File: src/rtl/automata_sequencer.sv
// Script-driven sequencer for the 8-in/8-out control automaton.
// Replays up to 16 stored U vectors, one step per two clocks, and signs the C outputs.
module automata_sequencer #(
    parameter int DEPTH = 16
) (
    input  logic       clk,
    input  logic       rst,
    input  logic       wr_en,
    input  logic [3:0] wr_addr,
    input  logic [7:0] wr_data,
    input  logic [4:0] len,
    input  logic       start,
    input  logic       abort,
    input  logic       stop_en,
    input  logic [2:0] stop_state,
    input  logic [7:0] auto_C,
    input  logic [2:0] auto_state,
    output logic       auto_rst,
    output logic       auto_en,
    output logic [7:0] auto_U,
    output logic       busy,
    output logic       done,
    output logic       hit,
    output logic [4:0] steps,
    output logic [7:0] sig
);

    typedef enum logic [1:0] {IDLE, INIT, STEP, SAMPLE} state_t;

    state_t     state, state_nx;
    logic [7:0] mem [DEPTH];
    logic [3:0] ptr;
    logic [3:0] ptr_inc;
    logic [4:0] steps_inc;
    logic       len_ok;
    logic       go;
    logic       at_stop;
    logic       last;

    assign len_ok    = (len != 5'd0) && (len <= 5'(DEPTH));
    assign go        = (state == IDLE) && start && len_ok;
    assign ptr_inc   = ptr + 4'd1;
    assign steps_inc = steps + 5'd1;
    assign at_stop   = stop_en && (auto_state == stop_state);
    assign last      = (steps_inc == len);

    always_ff @(posedge clk or posedge rst) begin
        if (rst) state <= IDLE;
        else     state <= state_nx;
    end

    always_comb begin
        state_nx = state;
        unique case (state)
            IDLE:   if (go) state_nx = INIT;
            INIT:   state_nx = abort ? IDLE : STEP;
            STEP:   state_nx = abort ? IDLE : SAMPLE;
            SAMPLE: begin
                if (abort || at_stop || last) state_nx = IDLE;
                else                          state_nx = STEP;
            end
        endcase
    end

    // Abort wins over every per-state action; sig/steps keep partial values.
    always_ff @(posedge clk or posedge rst) begin
        if (rst) begin
            for (int i = 0; i < DEPTH; i++) mem[i] <= '0;
            ptr      <= '0;
            auto_rst <= 1'b0;
            auto_en  <= 1'b0;
            auto_U   <= '0;
            busy     <= 1'b0;
            done     <= 1'b0;
            hit      <= 1'b0;
            steps    <= '0;
            sig      <= '0;
        end else begin
            done <= 1'b0;
            if (state != IDLE && abort) begin
                auto_en  <= 1'b0;
                auto_rst <= 1'b0;
                done     <= 1'b1;
                busy     <= 1'b0;
                hit      <= 1'b0;
            end else begin
                unique case (state)
                    IDLE: begin
                        if (wr_en) mem[wr_addr] <= wr_data;
                        if (go) begin
                            sig      <= '0;
                            steps    <= '0;
                            hit      <= 1'b0;
                            ptr      <= '0;
                            busy     <= 1'b1;
                            auto_rst <= 1'b1;
                        end
                    end
                    INIT: begin
                        auto_rst <= 1'b0;
                        auto_en  <= 1'b1;
                        auto_U   <= mem[0];
                    end
                    STEP: auto_en <= 1'b0;
                    SAMPLE: begin
                        sig   <= {sig[6:0], sig[7]} ^ auto_C;
                        steps <= steps_inc;
                        if (at_stop) begin
                            hit  <= 1'b1;
                            done <= 1'b1;
                            busy <= 1'b0;
                        end else if (last) begin
                            done <= 1'b1;
                            busy <= 1'b0;
                        end else begin
                            ptr     <= ptr_inc;
                            auto_en <= 1'b1;
                            auto_U  <= mem[ptr_inc];
                        end
                    end
                endcase
            end
        end
    end

endmodule

File: config.mk
export PLATFORM = ihp-sg13g2
export DESIGN_NAME = automata_sequencer
export DESIGN_NICKNAME = d
export VERILOG_FILES = /design/src/rtl/automata_sequencer.sv
export SDC_FILE = /design/constraint.sdc
export NUM_CORES = 1
export LEC_CHECK = 0
export BUFFER_PORTS_ARGS = -buffer_cell sg13g2_buf_2
export CAP_MARGIN = 10
export CORE_UTILIZATION = 57
export DETAILED_ROUTE_END_ITERATION = 6
export HOLD_SLACK_MARGIN = 0.08
export PLACE_DENSITY = 0.9
export SLEW_MARGIN = 20
export SYNTH_ARGS = -nofsm -noshare
export SYNTH_HDL_FRONTEND = slang
export SYNTH_SLANG_ARGS = --single-unit
File: constraint.sdc
create_clock -name clk -period 4.7 [get_ports clk]
set_input_delay 0.94 -clock clk [delete_from_list [all_inputs] [get_ports clk]]
set_output_delay 0.94 -clock clk [all_outputs]
set_load 0.05 [all_outputs]
File: ihp-sg13g2_excerpts/config.mk
# From ihp-sg13g2/config.mk (excerpt)
# The design's config.mk overrides what is set with ?=.
export DONT_USE_CELLS += \
sg13g2_lgcp_1 \
sg13g2_sighold \
sg13g2_slgcp_1 \
sg13g2_dfrbp_2
export MIN_ROUTING_LAYER    ?= Metal2
export MAX_ROUTING_LAYER    ?= Metal5
File: ihp-sg13g2_excerpts/tech.lef
# From ihp-sg13g2/lef/sg13g2_tech.lef (excerpt)
LAYER Metal1
  TYPE ROUTING ;
  DIRECTION HORIZONTAL ;
  PITCH 0.42 ;
  WIDTH 0.16 ;
END Metal1
LAYER Metal2
  TYPE ROUTING ;
  DIRECTION VERTICAL ;
  PITCH 0.48 ;
  WIDTH 0.20 ;
END Metal2
LAYER Metal3
  TYPE ROUTING ;
  DIRECTION HORIZONTAL ;
  PITCH 0.42 ;
  WIDTH 0.20 ;
END Metal3
LAYER Metal4
  TYPE ROUTING ;
  DIRECTION VERTICAL ;
  PITCH 0.48 ;
  WIDTH 0.20 ;
END Metal4
LAYER Metal5
  TYPE ROUTING ;
  DIRECTION HORIZONTAL ;
  PITCH 0.42 ;
  WIDTH 0.20 ;
END Metal5
# From ihp-sg13g2/lef/sg13g2_stdcell.lef (excerpt)
SITE CoreSite
  CLASS CORE ;
  SIZE 0.48 BY 3.78 ;
END CoreSite
File: ihp-sg13g2_excerpts/setRC.tcl
# From ihp-sg13g2/setRC.tcl (excerpt)
# Resistance in kohm and capacitance in pF, per um of wire. Final timing uses extracted values instead.
set_layer_rc -layer Metal2 -resistance 2.53519E-03 -capacitance 1.69121E-04
set_layer_rc -layer Metal3 -resistance 1.54329E-03 -capacitance 1.82832E-04
set_layer_rc -layer Metal4 -resistance 6.31424E-04 -capacitance 1.66454E-04
set_layer_rc -layer Metal5 -resistance 6.84051E-04 -capacitance 8.57431E-05
set_wire_rc -signal -resistance 2.07259E-03 -capacitance 1.73072E-04
set_wire_rc -clock -resistance 2.48603E-03 -capacitance 1.44812E-04
File: ihp-sg13g2_excerpts/cells.lib
/* An excerpt, not the whole library; the values are those that the flow read. It holds, for a
   selection of cell families, the type with the most instances after synthesis (run 1). Some cells
   of the worst setup path after layout (run 1) are included. Some of that path's arcs have their
   delay table, with only the index points near the path's slews and loads. Of an arc's conditions,
   only those that set its delay on the path are kept. Everything else is left out. */
/* ihp-sg13g2/lib/sg13g2_stdcell_typ_1p20V_25C.lib */
library (sg13g2_stdcell_typ_1p20V_25C) {
  delay_model : table_lookup;
  capacitive_load_unit (1,pf);
  leakage_power_unit : "1pW";
  time_unit : "1ns";
  voltage_unit : "1V";
  nom_temperature : 25;
  nom_voltage : 1.2;
  operating_conditions (sg13g2_stdcell_typ_1p20V_25C) {
    process : 1;
    temperature : 25;
    voltage : 1.2;
  }
  lu_table_template (TIMING_DELAY_7x7ds1) {
    variable_1 : input_net_transition;
    variable_2 : total_output_net_capacitance;
  }
  cell (sg13g2_buf_2) {
    area : 9.072;
    pin (X) {
      direction : "output";
      function : "A";
      timing () {
        related_pin : "A";
        timing_sense : positive_unate;
        timing_type : combinational;
        cell_rise (TIMING_DELAY_7x7ds1) {
          index_1 ("0.0186, 0.0966, 0.174");
          index_2 ("0.001, 0.0468");
          values ( \
            "0.0560683, 0.126202", \
            "0.0935084, 0.164723", \
            "0.117733, 0.190429" \
          );
        }
      }
    }
    pin (A) {
      direction : "input";
      capacitance : 0.00261926;
      rise_capacitance : 0.002663;
      fall_capacitance : 0.00257552;
    }
  }
  cell (sg13g2_dfrbpq_1) {
    area : 48.9888;
    cell_leakage_power : 510.516;
    pin (Q) {
      direction : "output";
      function : "IQ";
    }
    pin (CLK) {
      direction : "input";
      capacitance : 0.00276968;
      rise_capacitance : 0.00296935;
      fall_capacitance : 0.00253673;
    }
    pin (D) {
      direction : "input";
      capacitance : 0.00141962;
      rise_capacitance : 0.00140953;
      fall_capacitance : 0.00142972;
    }
    pin (RESET_B) {
      direction : "input";
      capacitance : 0.00508666;
      rise_capacitance : 0.00509659;
      fall_capacitance : 0.00507838;
    }
    ff (IQ,IQN) {
      clear : "RESET_B'";
      clocked_on : "CLK";
      next_state : "D";
    }
  }
  cell (sg13g2_mux2_1) {
    area : 18.144;
    cell_leakage_power : 246.339;
    pin (X) {
      direction : "output";
      function : "(!S*A0)+(S*A1)";
      timing () {
        related_pin : "S";
        timing_sense : negative_unate;
        timing_type : combinational;
        when : "(A0 * !A1)";
        cell_fall (TIMING_DELAY_7x7ds1) {
          index_1 ("0.3294, 0.6408, 1.263, 2.5074");
          index_2 ("0.001, 0.0234, 0.039");
          values ( \
            "0.223782, 0.289763, 0.326061", \
            "0.268417, 0.334422, 0.370815", \
            "0.330238, 0.396961, 0.433315", \
            "0.412935, 0.481315, 0.517845" \
          );
        }
      }
    }
    pin (A0) {
      direction : "input";
      capacitance : 0.00278055;
      rise_capacitance : 0.00282301;
      fall_capacitance : 0.00273808;
    }
    pin (A1) {
      direction : "input";
      capacitance : 0.00288461;
      rise_capacitance : 0.0029269;
      fall_capacitance : 0.00284232;
    }
    pin (S) {
      direction : "input";
      capacitance : 0.00505031;
      rise_capacitance : 0.00509659;
      fall_capacitance : 0.00500403;
    }
  }
  cell (sg13g2_nand2_1) {
    area : 7.2576;
    pin (Y) {
      direction : "output";
      function : "!(A*B)";
      timing () {
        related_pin : "A";
        timing_sense : negative_unate;
        timing_type : combinational;
        cell_fall (TIMING_DELAY_7x7ds1) {
          index_1 ("0.0186, 0.0966");
          index_2 ("0.001, 0.0234, 0.039");
          values ( \
            "0.0301493, 0.124142, 0.187883", \
            "0.0529312, 0.165599, 0.230177" \
          );
        }
      }
    }
    pin (A) {
      direction : "input";
      capacitance : 0.00288593;
      rise_capacitance : 0.00292764;
      fall_capacitance : 0.00284422;
    }
    pin (B) {
      direction : "input";
      capacitance : 0.00297812;
      rise_capacitance : 0.00309603;
      fall_capacitance : 0.0028602;
    }
  }
  cell (sg13g2_nor3_1) {
    area : 9.072;
    pin (Y) {
      direction : "output";
      function : "!(A+B+C)";
      timing () {
        related_pin : "C";
        timing_sense : negative_unate;
        timing_type : combinational;
        cell_rise (TIMING_DELAY_7x7ds1) {
          index_1 ("0.0186, 0.0966");
          index_2 ("0.039, 0.0648, 0.108");
          values ( \
            "0.392517, 0.618077, 0.995398", \
            "0.42247, 0.648649, 1.02742" \
          );
        }
      }
    }
    pin (A) {
      direction : "input";
      capacitance : 0.00301098;
      rise_capacitance : 0.00297013;
      fall_capacitance : 0.00305182;
    }
    pin (B) {
      direction : "input";
      capacitance : 0.00302226;
      rise_capacitance : 0.00301265;
      fall_capacitance : 0.00303188;
    }
    pin (C) {
      direction : "input";
      capacitance : 0.00289876;
      rise_capacitance : 0.00297618;
      fall_capacitance : 0.00282134;
    }
  }
  cell (sg13g2_o21ai_1) {
    area : 9.072;
    cell_leakage_power : 126.64;
    pin (Y) {
      direction : "output";
      function : "!((A1+A2)*B1)";
    }
    pin (A1) {
      direction : "input";
      capacitance : 0.00337155;
      rise_capacitance : 0.00346418;
      fall_capacitance : 0.00327892;
    }
    pin (A2) {
      direction : "input";
      capacitance : 0.0033406;
      rise_capacitance : 0.00352754;
      fall_capacitance : 0.00315366;
    }
    pin (B1) {
      direction : "input";
      capacitance : 0.00320963;
      rise_capacitance : 0.00329962;
      fall_capacitance : 0.00311964;
    }
  }
  cell (sg13g2_or3_1) {
    area : 12.7008;
    pin (X) {
      direction : "output";
      function : "(A+B+C)";
      timing () {
        related_pin : "C";
        timing_sense : positive_unate;
        timing_type : combinational;
        cell_fall (TIMING_DELAY_7x7ds1) {
          index_1 ("0.0186, 0.0966, 0.174");
          index_2 ("0.001, 0.0234");
          values ( \
            "0.11264, 0.18736", \
            "0.141305, 0.216676", \
            "0.164365, 0.241043" \
          );
        }
      }
    }
    pin (A) {
      direction : "input";
      capacitance : 0.00259423;
      rise_capacitance : 0.00260481;
      fall_capacitance : 0.00258366;
    }
    pin (B) {
      direction : "input";
      capacitance : 0.00252763;
      rise_capacitance : 0.00256438;
      fall_capacitance : 0.00249088;
    }
    pin (C) {
      direction : "input";
      capacitance : 0.00240308;
      rise_capacitance : 0.00249939;
      fall_capacitance : 0.00230678;
    }
  }
}
# Yosys cells after proc, flatten, opt, wreduce, memory -nomap -nowiden
# Index checks and enable logic that the tools add are counted.
[totals]
out_inout_bits = 26
ff_bits = 160
elab_cells = 114
[classes]
n_bitwise = 4
eq_ne = 13
reduce_logical = 24
magnitude_cmp = 4
add_sub_neg = 2
n_mux = 41
[ops]
columns = ["operator", "count"]
rows = [
  ["bitwise mux 128 bit", 1],
  ["2-to-1 mux 8 bit", 6],
  ["binary-select mux 8 bit (select 4 bit)", 1],
  ["demux 8 bit (select 4 bit)", 1],
  ["case mux 8 bit (2 select lines)", 2],
  ["2-to-1 mux 1 bit", 15],
  ["AND reduction 3 bit", 5],
  ["2-to-1 mux 4 bit", 3],
  ["greater-or-equal comparator 5 bit, second input constant", 2],
  ["inverter 4 -> 5 bit", 2],
  ["case mux 5 bit (2 select lines)", 1],
  ["!= test 3 bit, second input constant", 3],
  ["2-to-1 mux 2 bit", 4],
  ["case mux 2 bit (4 select lines)", 1],
  ["case mux 4 bit (2 select lines)", 1],
  ["bitwise XOR 8 bit", 1],
  ["logical AND 1 bit", 6],
  ["!= test 2 bit, second input constant", 3],
  ["case mux 1 bit (2 select lines)", 3],
  ["nonzero test 2 bit", 3],
  ["nonzero test 3 bit", 2],
  ["adder 5 x 1 -> 5 bit, second input constant", 1],
  ["equality test 5 bit", 1],
  ["less-or-equal comparator 5 bit, second input constant", 1],
  ["other kinds (17)", 19],
]

# Logic depth before layout (Yosys ltp)
# Gate-level depths: netlist (run 1).
[depth]
ltp_word = 8
depth_mapped = 9
mapped_depth_nobuf = 6

# Least setup slack after synthesis (run 1)
# OpenSTA, ideal clock, no wires.
[synth_path]
kind = "input port to flip-flop"
startpoint = "input len[2]"
endpoint = "register auto_U[7]"
path_stages = 7
required_time_ns = 4.582
path_buffers = 1
arrival_time_ns = 1.821
slack_ns = 2.760
path_cell_list = "xor2_1 > mux2_1 > o21ai_1 > a21o_2 > a21oi_2 > buf_8 > mux2_1"
[synth_between]
elab_chain_len = 3
[synth_rtl]
columns = ["item", "line_no", "text"]
rows = [
  ["from (decl)", "11", "input logic [4:0] len,"],
  ["equality test 5 bit", "45", "assign last = (steps_inc == len);"],
  ["!= test 2 bit (no source line)", "--", ""],
  ["AND reduction 4 bit (no source line)", "--", ""],
  ["to (signal assigned)", "102", "auto_U <= mem[0];"],
  ["to (signal assigned)", "118", "auto_U <= mem[ptr_inc];"],
  ["to (decl)", "20", "output logic [7:0] auto_U,"],
]
# Every way passes these cells.
# A chain may end at the register's enable or synchronous reset.

# Final worst setup path (run 1)
[layout_path]
startpoint = "input wr_en"
endpoint = "register mem[94] (netlist name)"
[layout_between]
elab_chain_len = 1
[layout_rtl]
columns = ["item", "line_no", "text"]
rows = [
  ["from (decl)", "8", "input logic wr_en,"],
  ["AND reduction 3 bit (no source line)", "--", ""],
  ["to (signal, indexed assignment)", "89", "if (wr_en) mem[wr_addr] <= wr_data;"],
  ["to (decl)", "31", "logic [7:0] mem [DEPTH];"],
]
# Every way passes these cells.

# The excerpt's cells in the synthesized netlist (run 1)
[synth_cells_by_type]
columns = ["cell_type", "count", "area_um2"]
rows = [
  ["dfrbpq_1", 160, 7838.2],
  ["mux2_1", 148, 2685.3],
  ["o21ai_1", 25, 226.8],
  ["buf_2", 24, 217.7],
  ["nand2_1", 17, 123.4],
  ["nor3_1", 11, 99.8],
  ["or3_1", 1, 12.7],
  ["other types (28)", 195, 2951.9],
  ["all cells", 581, 14155.8],
]

# Slew, load and delay along the final worst setup path (run 1)
# Extracted parasitics: loads include the wires, and delays are computed at the effective capacitance, not at the whole load.
[layout_launch]
kind = "input port to flip-flop"
port_arrival_ns = 0.9400
[layout_path_arcs]
columns = ["cell_type", "arc", "edge_in_out", "input_wire_delay_ns", "input_slew_ns", "fanout", "load_cap_pF", "cell_delay_ns", "out_arrival_ns"]
rows = [
  ["buf_2", "A -> X", "rise -> rise", 0.0000, 0.0001, 3, 0.0126, 0.0648, 1.0048],
  ["nand2_1", "A -> Y", "rise -> fall", 0.0001, 0.0354, 2, 0.0108, 0.0778, 1.0827],
  ["or3_1", "C -> X", "fall -> fall", 0.0000, 0.0859, 4, 0.0171, 0.1915, 1.2743],
  ["nor3_1", "C -> Y", "fall -> rise", 0.0001, 0.0778, 8, 0.0858, 0.8223, 2.0966],
  ["mux2_1", "S -> X", "rise -> fall", 0.0053, 1.0734, 1, 0.0069, 0.3288, 2.4307],
]
[layout_path_end]
arrival_time_ns = 2.4307
required_time_ns = 4.9370
slack_ns = 2.5062

==> impl_metrics.toml, run 1 <==
[die]
pin_count = 63
die_width_um = 193
die_y_um = 193
initial_utilization_pct = 58.2
tap_cells = 0
coreArea_um2 = 24300
die-area_um2 = 37100
rows = 41

[global_routing]
antenna_found_initial = 0
grt_pass1_wl_um = 39500
overflow = 0
track_usage_pct = 9.33
grt_pass1_vias = 5383
grt_max_degree = 17

[clock_tree]
cts_sinks = 160
cts_setup_buffers = 0
tritoncts = "done"
cts-root-buf = "buf_8"
h-tree-depth = 5
hold_buffers = 0
cts_inserted_buffers = 49
path_clk_slew_ps = 30
clk_latency_ps = 360
cts_resized = 0
cts_buffer_depth = 3

[setup_path]
cp_slowest_cell = "nor3_1"
critPathMaxStageDelay_ps = 820
cp_top_family = "simple AND/OR/NAND/NOR gates"
crit_fanout = 8
cp-start-kind = "input pin"
reg2reg_slack_ps = 2620
worst_setup_path_end_kind = "flop"
required_ps = 4940
critical_path_class = "in -> reg"
crit_buf_inv = 1
cp.arrival_ps = 2430
cp_cell_sequence = "buf_2 -> nand2_1 -> or3_1 -> nor3_1 -> mux2_1"

[timing]
skew_ps = 4.55
min_period_ps = 2190
setup_violations = 0
fin_crit_sh_pct = 46.7
max_slew_margin_pct = 57.2
setup_tns_ps = 0
hold_viol = 0
worst_pin_slew_ps = 1070
clock.fmax_mhz = 456
drv_fanout = 1
final-max-slew-violation-count = 0
rsz0062_at_grt = "no"

[synth]
synthTopCellsByCount = "dfrbpq_1 (160), mux2_1 (148), mux4_1 (31)"
netlist_area_um2 = 14200
synth_cells = 581
synth_nets = 618
synth.most_common_cell = "dfrbpq_1"
yosysTopAreaCellShare_pct = 55.4
synth.distinct_cells = 35
avgSynthCellArea_um2 = 24.4
synthTopCellsByArea = "dfrbpq_1 (55%), mux2_1 (19%), mux4_1 (8.3%)"
yosysTopAreaCell = "dfrbpq_1"
synth_ff_type = "dfrbpq_1"
ys_seq_elements = 160
synth_warnings = 1
yosysSeqAreaShare_pct = 55.4

[final_layout]
finalNonFillerCells = 699
area.growth.synth_to_final_pct = 13.6
diodes = 0
fin_nets = 738
drive_gt1_share_pct = 17.6

[routing]
wire_per_inst_um = 36.1
routed.top_layer = "Metal5"
wl_um = 25300
dr.pass1.iters = 4
wl_metal2_um = 13600
drc = 0
vias = 5022
metal3RoutedLength_um = 10800
via_per_inst = 7.18
drt-initial-drc-count = 345
final_antenna_net_count = 0
wl_metal4_um = 799

[min_path]
min_path_type = "reg -> reg"

[pwr]
power_density_nw_per_um2 = 284
peakVddDrop_mv = 2.66
power_leakage_nw = 659

[place]
dp_hpwl_um = 18300
dp_cells = 650
port_buffers = 62
gp_congestion = 0.477

[status]
status = "finished, violations left"
violations = "max-fanout violations"

[flow_run]
cap_violations = 0
cell usage in the layout (no fill, tap or decap), types with 2 or more instances in the layout:
master and count:
a21o_1 11, a21oi_1 9, a21oi_2 2, a221oi_1 3, a22oi_1 3, and2_1 4
and3_1 2, buf_1 64, buf_16 16, buf_2 62, buf_8 33, dfrbpq_1 160
inv_1 9, mux2_1 148, mux4_1 31, nand2_1 17, nand2b_1 17, nand3_1 15
nand3b_1 2, nand4_1 4, nor2_1 16, nor2_2 4, nor2b_1 3, nor3_1 11
o21ai_1 25, xnor2_1 16, xor2_1 4
path summary, 6_finish.rpt:
kind | startpoint | end | depth (start not counted)
worst max register to register | ptr[0] | auto_U[7] | 9
worst min register to register | hit | hit | 2
max in group asynchronous | rst | mem[76] | 6
min in group asynchronous | rst | mem[72] | 2
worst min-delay path | hit | hit | 2
worst max-delay path | wr_en | mem[94] | 5
cell type report:
cell class | count | area, um2
multi-input combinational | 355 | 5660
timing repair buffer | 126 | 1030
sequential | 160 | 7840
clock buffer | 49 | 1500
fill | 998 | 8250
inverter | 9 | 49.0
worst register-to-register path, stage by stage, from the launching register on:
cell and delay [ps]:
dfrbpq_1 340, nand2_1 120, xnor2_1 310, buf_1 250
buf_1 240, buf_1 190, mux2_1 210, a22oi_1 90
o21ai_1 90, mux2_1 130
registers in the layout, indices dropped and copies added, names as in the netlist, 2 cells and up:
register,flops
sig,8
steps,5
mem,128
ptr,4
state,2
auto_U,8
per-layer routing:
layer | GRT usage [%] | vias up
Metal2 | 24.3 | 2433
Metal4 | 0.192 | 2
Metal5 | 0 | -
Metal1 | - | 2483
Metal3 | 13.9 | 104
cell families (layout without fill, tap and decap cells):
family	after synthesis	count (layout)	share of synthesized area [%]
simple gates	102	102	6.60
buf+inv	66	184	4.65
mux	179	179	27.3
xor+xnor	20	20	2.05
flops	160	160	55.4
compound gates	54	54	4.01
report_power, final:
group / internal [mW] / total (mW) / switching (mW)
Sequential: 2.33 / 2.47 / 0.141
Clock: 1.01 / 1.45 / 0.442
Combinational: 0.358 / 0.641 / 0.284
metrics by stage:
step	worst slack [ps]	utilization, %	hold slack (ps)	instance area, um2	power [mW]
after floorplan	829	-	291	14200	2.96
after global placement	2340	59.9	277	14600	3.08
after detailed placement	2210	59.9	300	14600	3.12
after CTS	2580	66.1	307	16100	4.57
after global routing	2500	66.1	324	16100	4.71
final	2510	66.1	298	16100	4.57
Power figures use the tool's default switching activity.
==> run 2: changes to the inputs <==
--- a/config.mk
+++ b/config.mk
@@ -5,6 +5,7 @@
 export SDC_FILE = /design/constraint.sdc
 export NUM_CORES = 1
 export LEC_CHECK = 0
+export ABC_AREA = 1
 export BUFFER_PORTS_ARGS = -buffer_cell sg13g2_buf_2
 export CAP_MARGIN = 10
 export CORE_UTILIZATION = 57
==> constraint.sdc (replaced) <==
create_clock -name clk -period 2.18 [get_ports clk]
set_input_delay 0.436 -clock clk [delete_from_list [all_inputs] [get_ports clk]]
set_output_delay 0.436 -clock clk [all_outputs]
set_load 0.05 [all_outputs]
==> impl_metrics.toml, run 2 <==
[timing]
timing.hold.ws_ps = 284
rsz0062_at_grt = "no"
drv_fanout = 1
setup_tns_ps = 0
hold_viol = 0
setup_violations = 0
max_slew_margin_pct = 87.2
skew_ps = 7.27
worst_pin_slew_ps = 320
min_period_ps = 1660
clock.fmax_mhz = 602
fin_crit_sh_pct = 76.3
final-max-slew-violation-count = 0

[setup_path]
cp-start-kind = "flop"
cp.arrival_ps = 1910
r2r-start = "ptr[0]"
cp_slowest_cell = "dfrbpq_1"
cp_top_family = "simple AND/OR/NAND/NOR gates"
crit_start = "ptr[0]"
crit_fanout = 8
crit_buf_inv = 2
cp_cell_sequence = "nand2_2 -> buf_1 -> nor2_2 -> xnor2_1 -> inv_2 -> nor2_2 -> nand3_1 -> nand3_1 -> nand3_1 -> nand2_1"
critical_path_class = "reg -> reg"
required_ps = 2430
critPathMaxStageDelay_ps = 280
worst_setup_path_end_kind = "flop"
crit_path_frequent_cell = "nand3_1"

[routing]
wire_per_inst_um = 27.4
final_antenna_net_count = 0
vias = 6840
dr.pass1.iters = 5
via_per_inst = 6.61
drc = 0
wl_um = 28400
drt-initial-drc-count = 417

[global_routing]
grt_max_degree = 17
overflow = 0
grt_pass1_vias = 6696
track_usage_pct = 10.4
antenna_found_initial = 0
grt_pass1_wl_um = 44300

[min_path]
min_path_type = "in -> reg"
min_from = "abort"

[synth]
synth_warnings = 1
yosysTopAreaCellShare_pct = 56.1
synthTopCellsByCount = "nand2_1 (260), dfrbpq_1 (160), o21ai_1 (148)"
synth_cells = 864
synth_ff_type = "dfrbpq_1"
ys_seq_elements = 160
synth_nets = 901
yosysTopAreaCell = "dfrbpq_1"
yosysSeqAreaShare_pct = 56.1
netlist_area_um2 = 14000
synth.distinct_cells = 23
avgSynthCellArea_um2 = 16.2
synth.most_common_cell = "nand2_1"
synthTopCellsByArea = "dfrbpq_1 (56%), nand2_1 (14%), o21ai_1 (9.6%)"

[clock_tree]
clk_latency_ps = 370
h-tree-depth = 5
path_clk_slew_ps = 30
cts_sinks = 160
hold_buffers = 0
tritoncts = "done"
cts_inserted_buffers = 49
cts_buffer_depth = 3
cts_setup_buffers = 0
cts-root-buf = "buf_8"
cts_resized = 0

[flow_run]
cap_violations = 0

[final_layout]
diodes = 0
drive_gt1_share_pct = 15.2
area.growth.synth_to_final_pct = 16.3
multi_input_area_um2 = 5340
seq_area_um2 = 7840
largest_reg_flops = 128
final_common_cell = "nand2_1"
top_register = "mem"
final_cell_mix = "nand2_1 (260), dfrbpq_1 (160), o21ai_1 (148), buf_1 (98), buf_2 (70)"
finalNonFillerCells = 1035
reg.largest.list = "mem: 128 flops, auto_U: 8 flops, sig: 8 flops"
fin_util_pct = 67.2
fin_nets = 1074
fill_cells = 1087

[pwr]
power_leakage_nw = 617
peakVddDrop_mv = 17.3
power_density_nw_per_um2 = 725

[die]
die-area_um2 = 36700
pin_count = 63
tap_cells = 0
die_width_um = 192
coreArea_um2 = 24200
initial_utilization_pct = 57.8
rows = 41
die_y_um = 192

[place]
dp_cells = 986
dp_hpwl_um = 20500
gp_congestion = 0.479
port_buffers = 62

[status]
violations = "max-fanout violations"
status = "finished, violations left"
run 2: changes by cell type after synthesis, moves of 11 or more:
cell     change
a21o_1      -11
a22oi_1     +41
mux4_1      -31
o21ai_1    +123
inv_1       +30
nor2b_1     +12
buf_2       -15
nand2_1    +243
mux2_1     -148
buf_4       +16
nand2_2     +23
nand3_1     +46
run 2: metal layers:
metal / up-vias / wire length [um] / GRT usage, %
Metal3: 329 / 12400 / 16.3
Metal4: 4 / 2210 / 1.26
Metal1: 3352 / - / -
Metal5: - / 15 / 0
Metal2: 3155 / 13700 / 25.3
run 2: final timing paths:
check                            end  slack, ps  cells after the start
setup / recovery           auto_U[2]        520                     10
hold / removal                  done        280                      3
setup reg to reg           auto_U[2]        520                     10
hold reg to reg              mem[83]        290                      2
max in group asynchronous   steps[2]       1200                      5
min in group asynchronous    mem[95]        480                      3
run 2: cells by family after synthesis:
family / synth area share (%)
simple gates: 23.0
compound gates: 13.4
flops: 56.1
buf+inv: 5.70
xor+xnor: 1.77
run 2: final cells by class:
class	instances	share of cell area, %
Sequential cell	160	48.2
Multi-Input combinational cell	617	32.8
Clock buffer	49	9.25
Timing Repair Buffer	168	8.28
Inverter	41	1.41
run 2: metrics by stage:
| stage | area [um2] | total power, mW | setup WS, ps |
|---|---|---|---|
| 6_report | 16300 | 11.8 | 518 |
| 5_1_grt | 16300 | 12.2 | 371 |
| 4_1_cts | 16300 | 11.8 | 552 |
| 3_5_place_dp | 14800 | 8.57 | 447 |
| 3_3_place_gp | 14800 | 8.45 | 566 |
| 2_1_floorplan | 14000 | 7.89 | 148 |
run 2: report_power, final:
part / switching, mW / internal, mW / total [mW]
clock: 0.962 / 2.17 / 3.14
sequential: 0.547 / 5.89 / 6.44
combinational: 1.39 / 0.810 / 2.20
total: 2.90 / 8.88 / 11.8
run 2: tightest hold or removal path, stage by stage:
cell,delay (ps)
buf_2,70
inv_1,50
o21ai_1,60
==> run 3: changes to the inputs <==
--- a/config.mk
+++ b/config.mk
@@ -5,7 +5,7 @@
 export SDC_FILE = /design/constraint.sdc
 export NUM_CORES = 1
 export LEC_CHECK = 0
-export ABC_AREA = 1
+export ABC_AREA = 0
 export BUFFER_PORTS_ARGS = -buffer_cell sg13g2_buf_2
 export CAP_MARGIN = 10
 export CORE_UTILIZATION = 57
==> constraint.sdc (replaced) <==
create_clock -name clk -period 1.65 [get_ports clk]
set_input_delay 0.33 -clock clk [delete_from_list [all_inputs] [get_ports clk]]
set_output_delay 0.33 -clock clk [all_outputs]
set_load 0.05 [all_outputs]
==> impl_metrics.toml, run 3 (synthesized netlist as in run 1, its figures left out) <==
[pwr]
power_density_nw_per_um2 = 798
peakVddDrop_mv = 9.64
power_leakage_nw = 640

[clock_tree]
cts_sinks = 160
clk_latency_ps = 370
cts_buffer_depth = 3
path_clk_slew_ps = 30
cts_resized = 0
h-tree-depth = 5
cts-root-buf = "buf_8"
tritoncts = "done"
cts_inserted_buffers = 49
hold_buffers = 0
cts_setup_buffers = 0

[global_routing]
grt_pass1_wl_um = 42600
track_usage_pct = 10.2
overflow = 0
grt_max_degree = 17
antenna_found_initial = 0
grt_pass1_vias = 5597

[die]
initial_utilization_pct = 58.2
die_width_um = 193
tap_cells = 0
die_y_um = 193
pin_count = 63
coreArea_um2 = 24300
rows = 41
die-area_um2 = 37100

[timing]
max_slew_margin_pct = 82.3
clock.fmax_mhz = 670
final-max-slew-violation-count = 0
skew_ps = 8.67
timing.hold.ws_ps = 160
hold_viol = 0
setup_violations = 0
fin_crit_sh_pct = 90.5
drv_fanout = 1
setup_tns_ps = 0
worst_pin_slew_ps = 444
rsz0062_at_grt = "no"
min_period_ps = 1490

[routing]
drc = 0
wl_um = 27500
vias = 5361
wire_per_inst_um = 37.4
via_per_inst = 7.27
drt-initial-drc-count = 317
final_antenna_net_count = 0
dr.pass1.iters = 5

[final_layout]
final_cell_mix = "dfrbpq_1 (160), mux2_1 (148), buf_1 (84), buf_2 (76), buf_8 (36)"
fin_util_pct = 67.6
fin_nets = 776
area.growth.synth_to_final_pct = 16.1
seq_area_um2 = 7840
top_register = "mem"
reg.largest.list = "mem: 128 flops, auto_U: 8 flops, sig: 8 flops"
final_common_cell = "dfrbpq_1"
fill_cells = 991
largest_reg_flops = 128
diodes = 0
drive_gt1_share_pct = 19.3
postLayoutCellArea_um2 = 16400
multi_input_area_um2 = 5660

[setup_path]
rr_worst_depth = 5
worst_setup_path_end_kind = "flop"
r2r-start = "state[1]"
cp-start-kind = "flop"
reg2reg_slack_ps = 160
cp.arrival_ps = 1740
required_ps = 1890
crit_fanout = 7
endpoint = "mem[37]"
r2r-end = "mem[37]"
crit_start = "state[1]"
critical_path_class = "reg -> reg"

[flow_run]
cap_violations = 0

[place]
gp_congestion = 0.478
place_area_um2 = 14900
port_buffers = 62
dp_hpwl_um = 19900

[min_path]
min_path_type = "in -> reg"

[status]
violations = "max-fanout violations"
status = "finished, violations left"
run 3: critical path, stage by stage (launching register included):
cell and delay, ps:
dfrbpq_1 230, nor2_2 170, nand4_1 270, nor2_1 280
buf_2 220, mux2_1 200
run 3: worst min path at each step:
stage / from / cells after the start / endpoint
final: wr_data[3] / 2 / mem[83]
after global routing: wr_data[3] / 2 / mem[83]
after CTS: start / 3 / state[0]
after detailed placement: hit / 2 / hit
after global placement: hit / 2 / hit
after floorplan: ptr[3] / 2 / ptr[3]
run 3: area by class of cell:
class / count / share of cell area [%]
inverter: 9 / 0.331
clock buffer: 49 / 9.15
sequential: 160 / 47.7
multi-input combinational: 355 / 34.4
timing repair buffer: 164 / 8.42
run 3: power by group:
part           internal (mW)  switching (mW)  total, mW
registers               6.65           0.431       7.08
clock network           2.87            1.30       4.18
logic                   1.03           0.838       1.87
total                   10.6            2.57       13.1
run 3: through the flow:
step / instances / setup slack, ps / power (mW)
finish: 737 / 157 / 13.1
global route: 737 / 31.3 / 13.5
CTS: 737 / 176 / 13.1
detailed placement: 688 / 110 / 8.94
global placement: 688 / 177 / 8.80
floorplan: 581 / 220 / 8.39
run 3: layer usage:
metal	global-route usage [%]	up-vias	wire, um
Metal5	0	-	34
Metal1	-	2575	-
Metal2	26.3	2573	14400
Metal4	0.697	4	1500
Metal3	14.9	209	11600
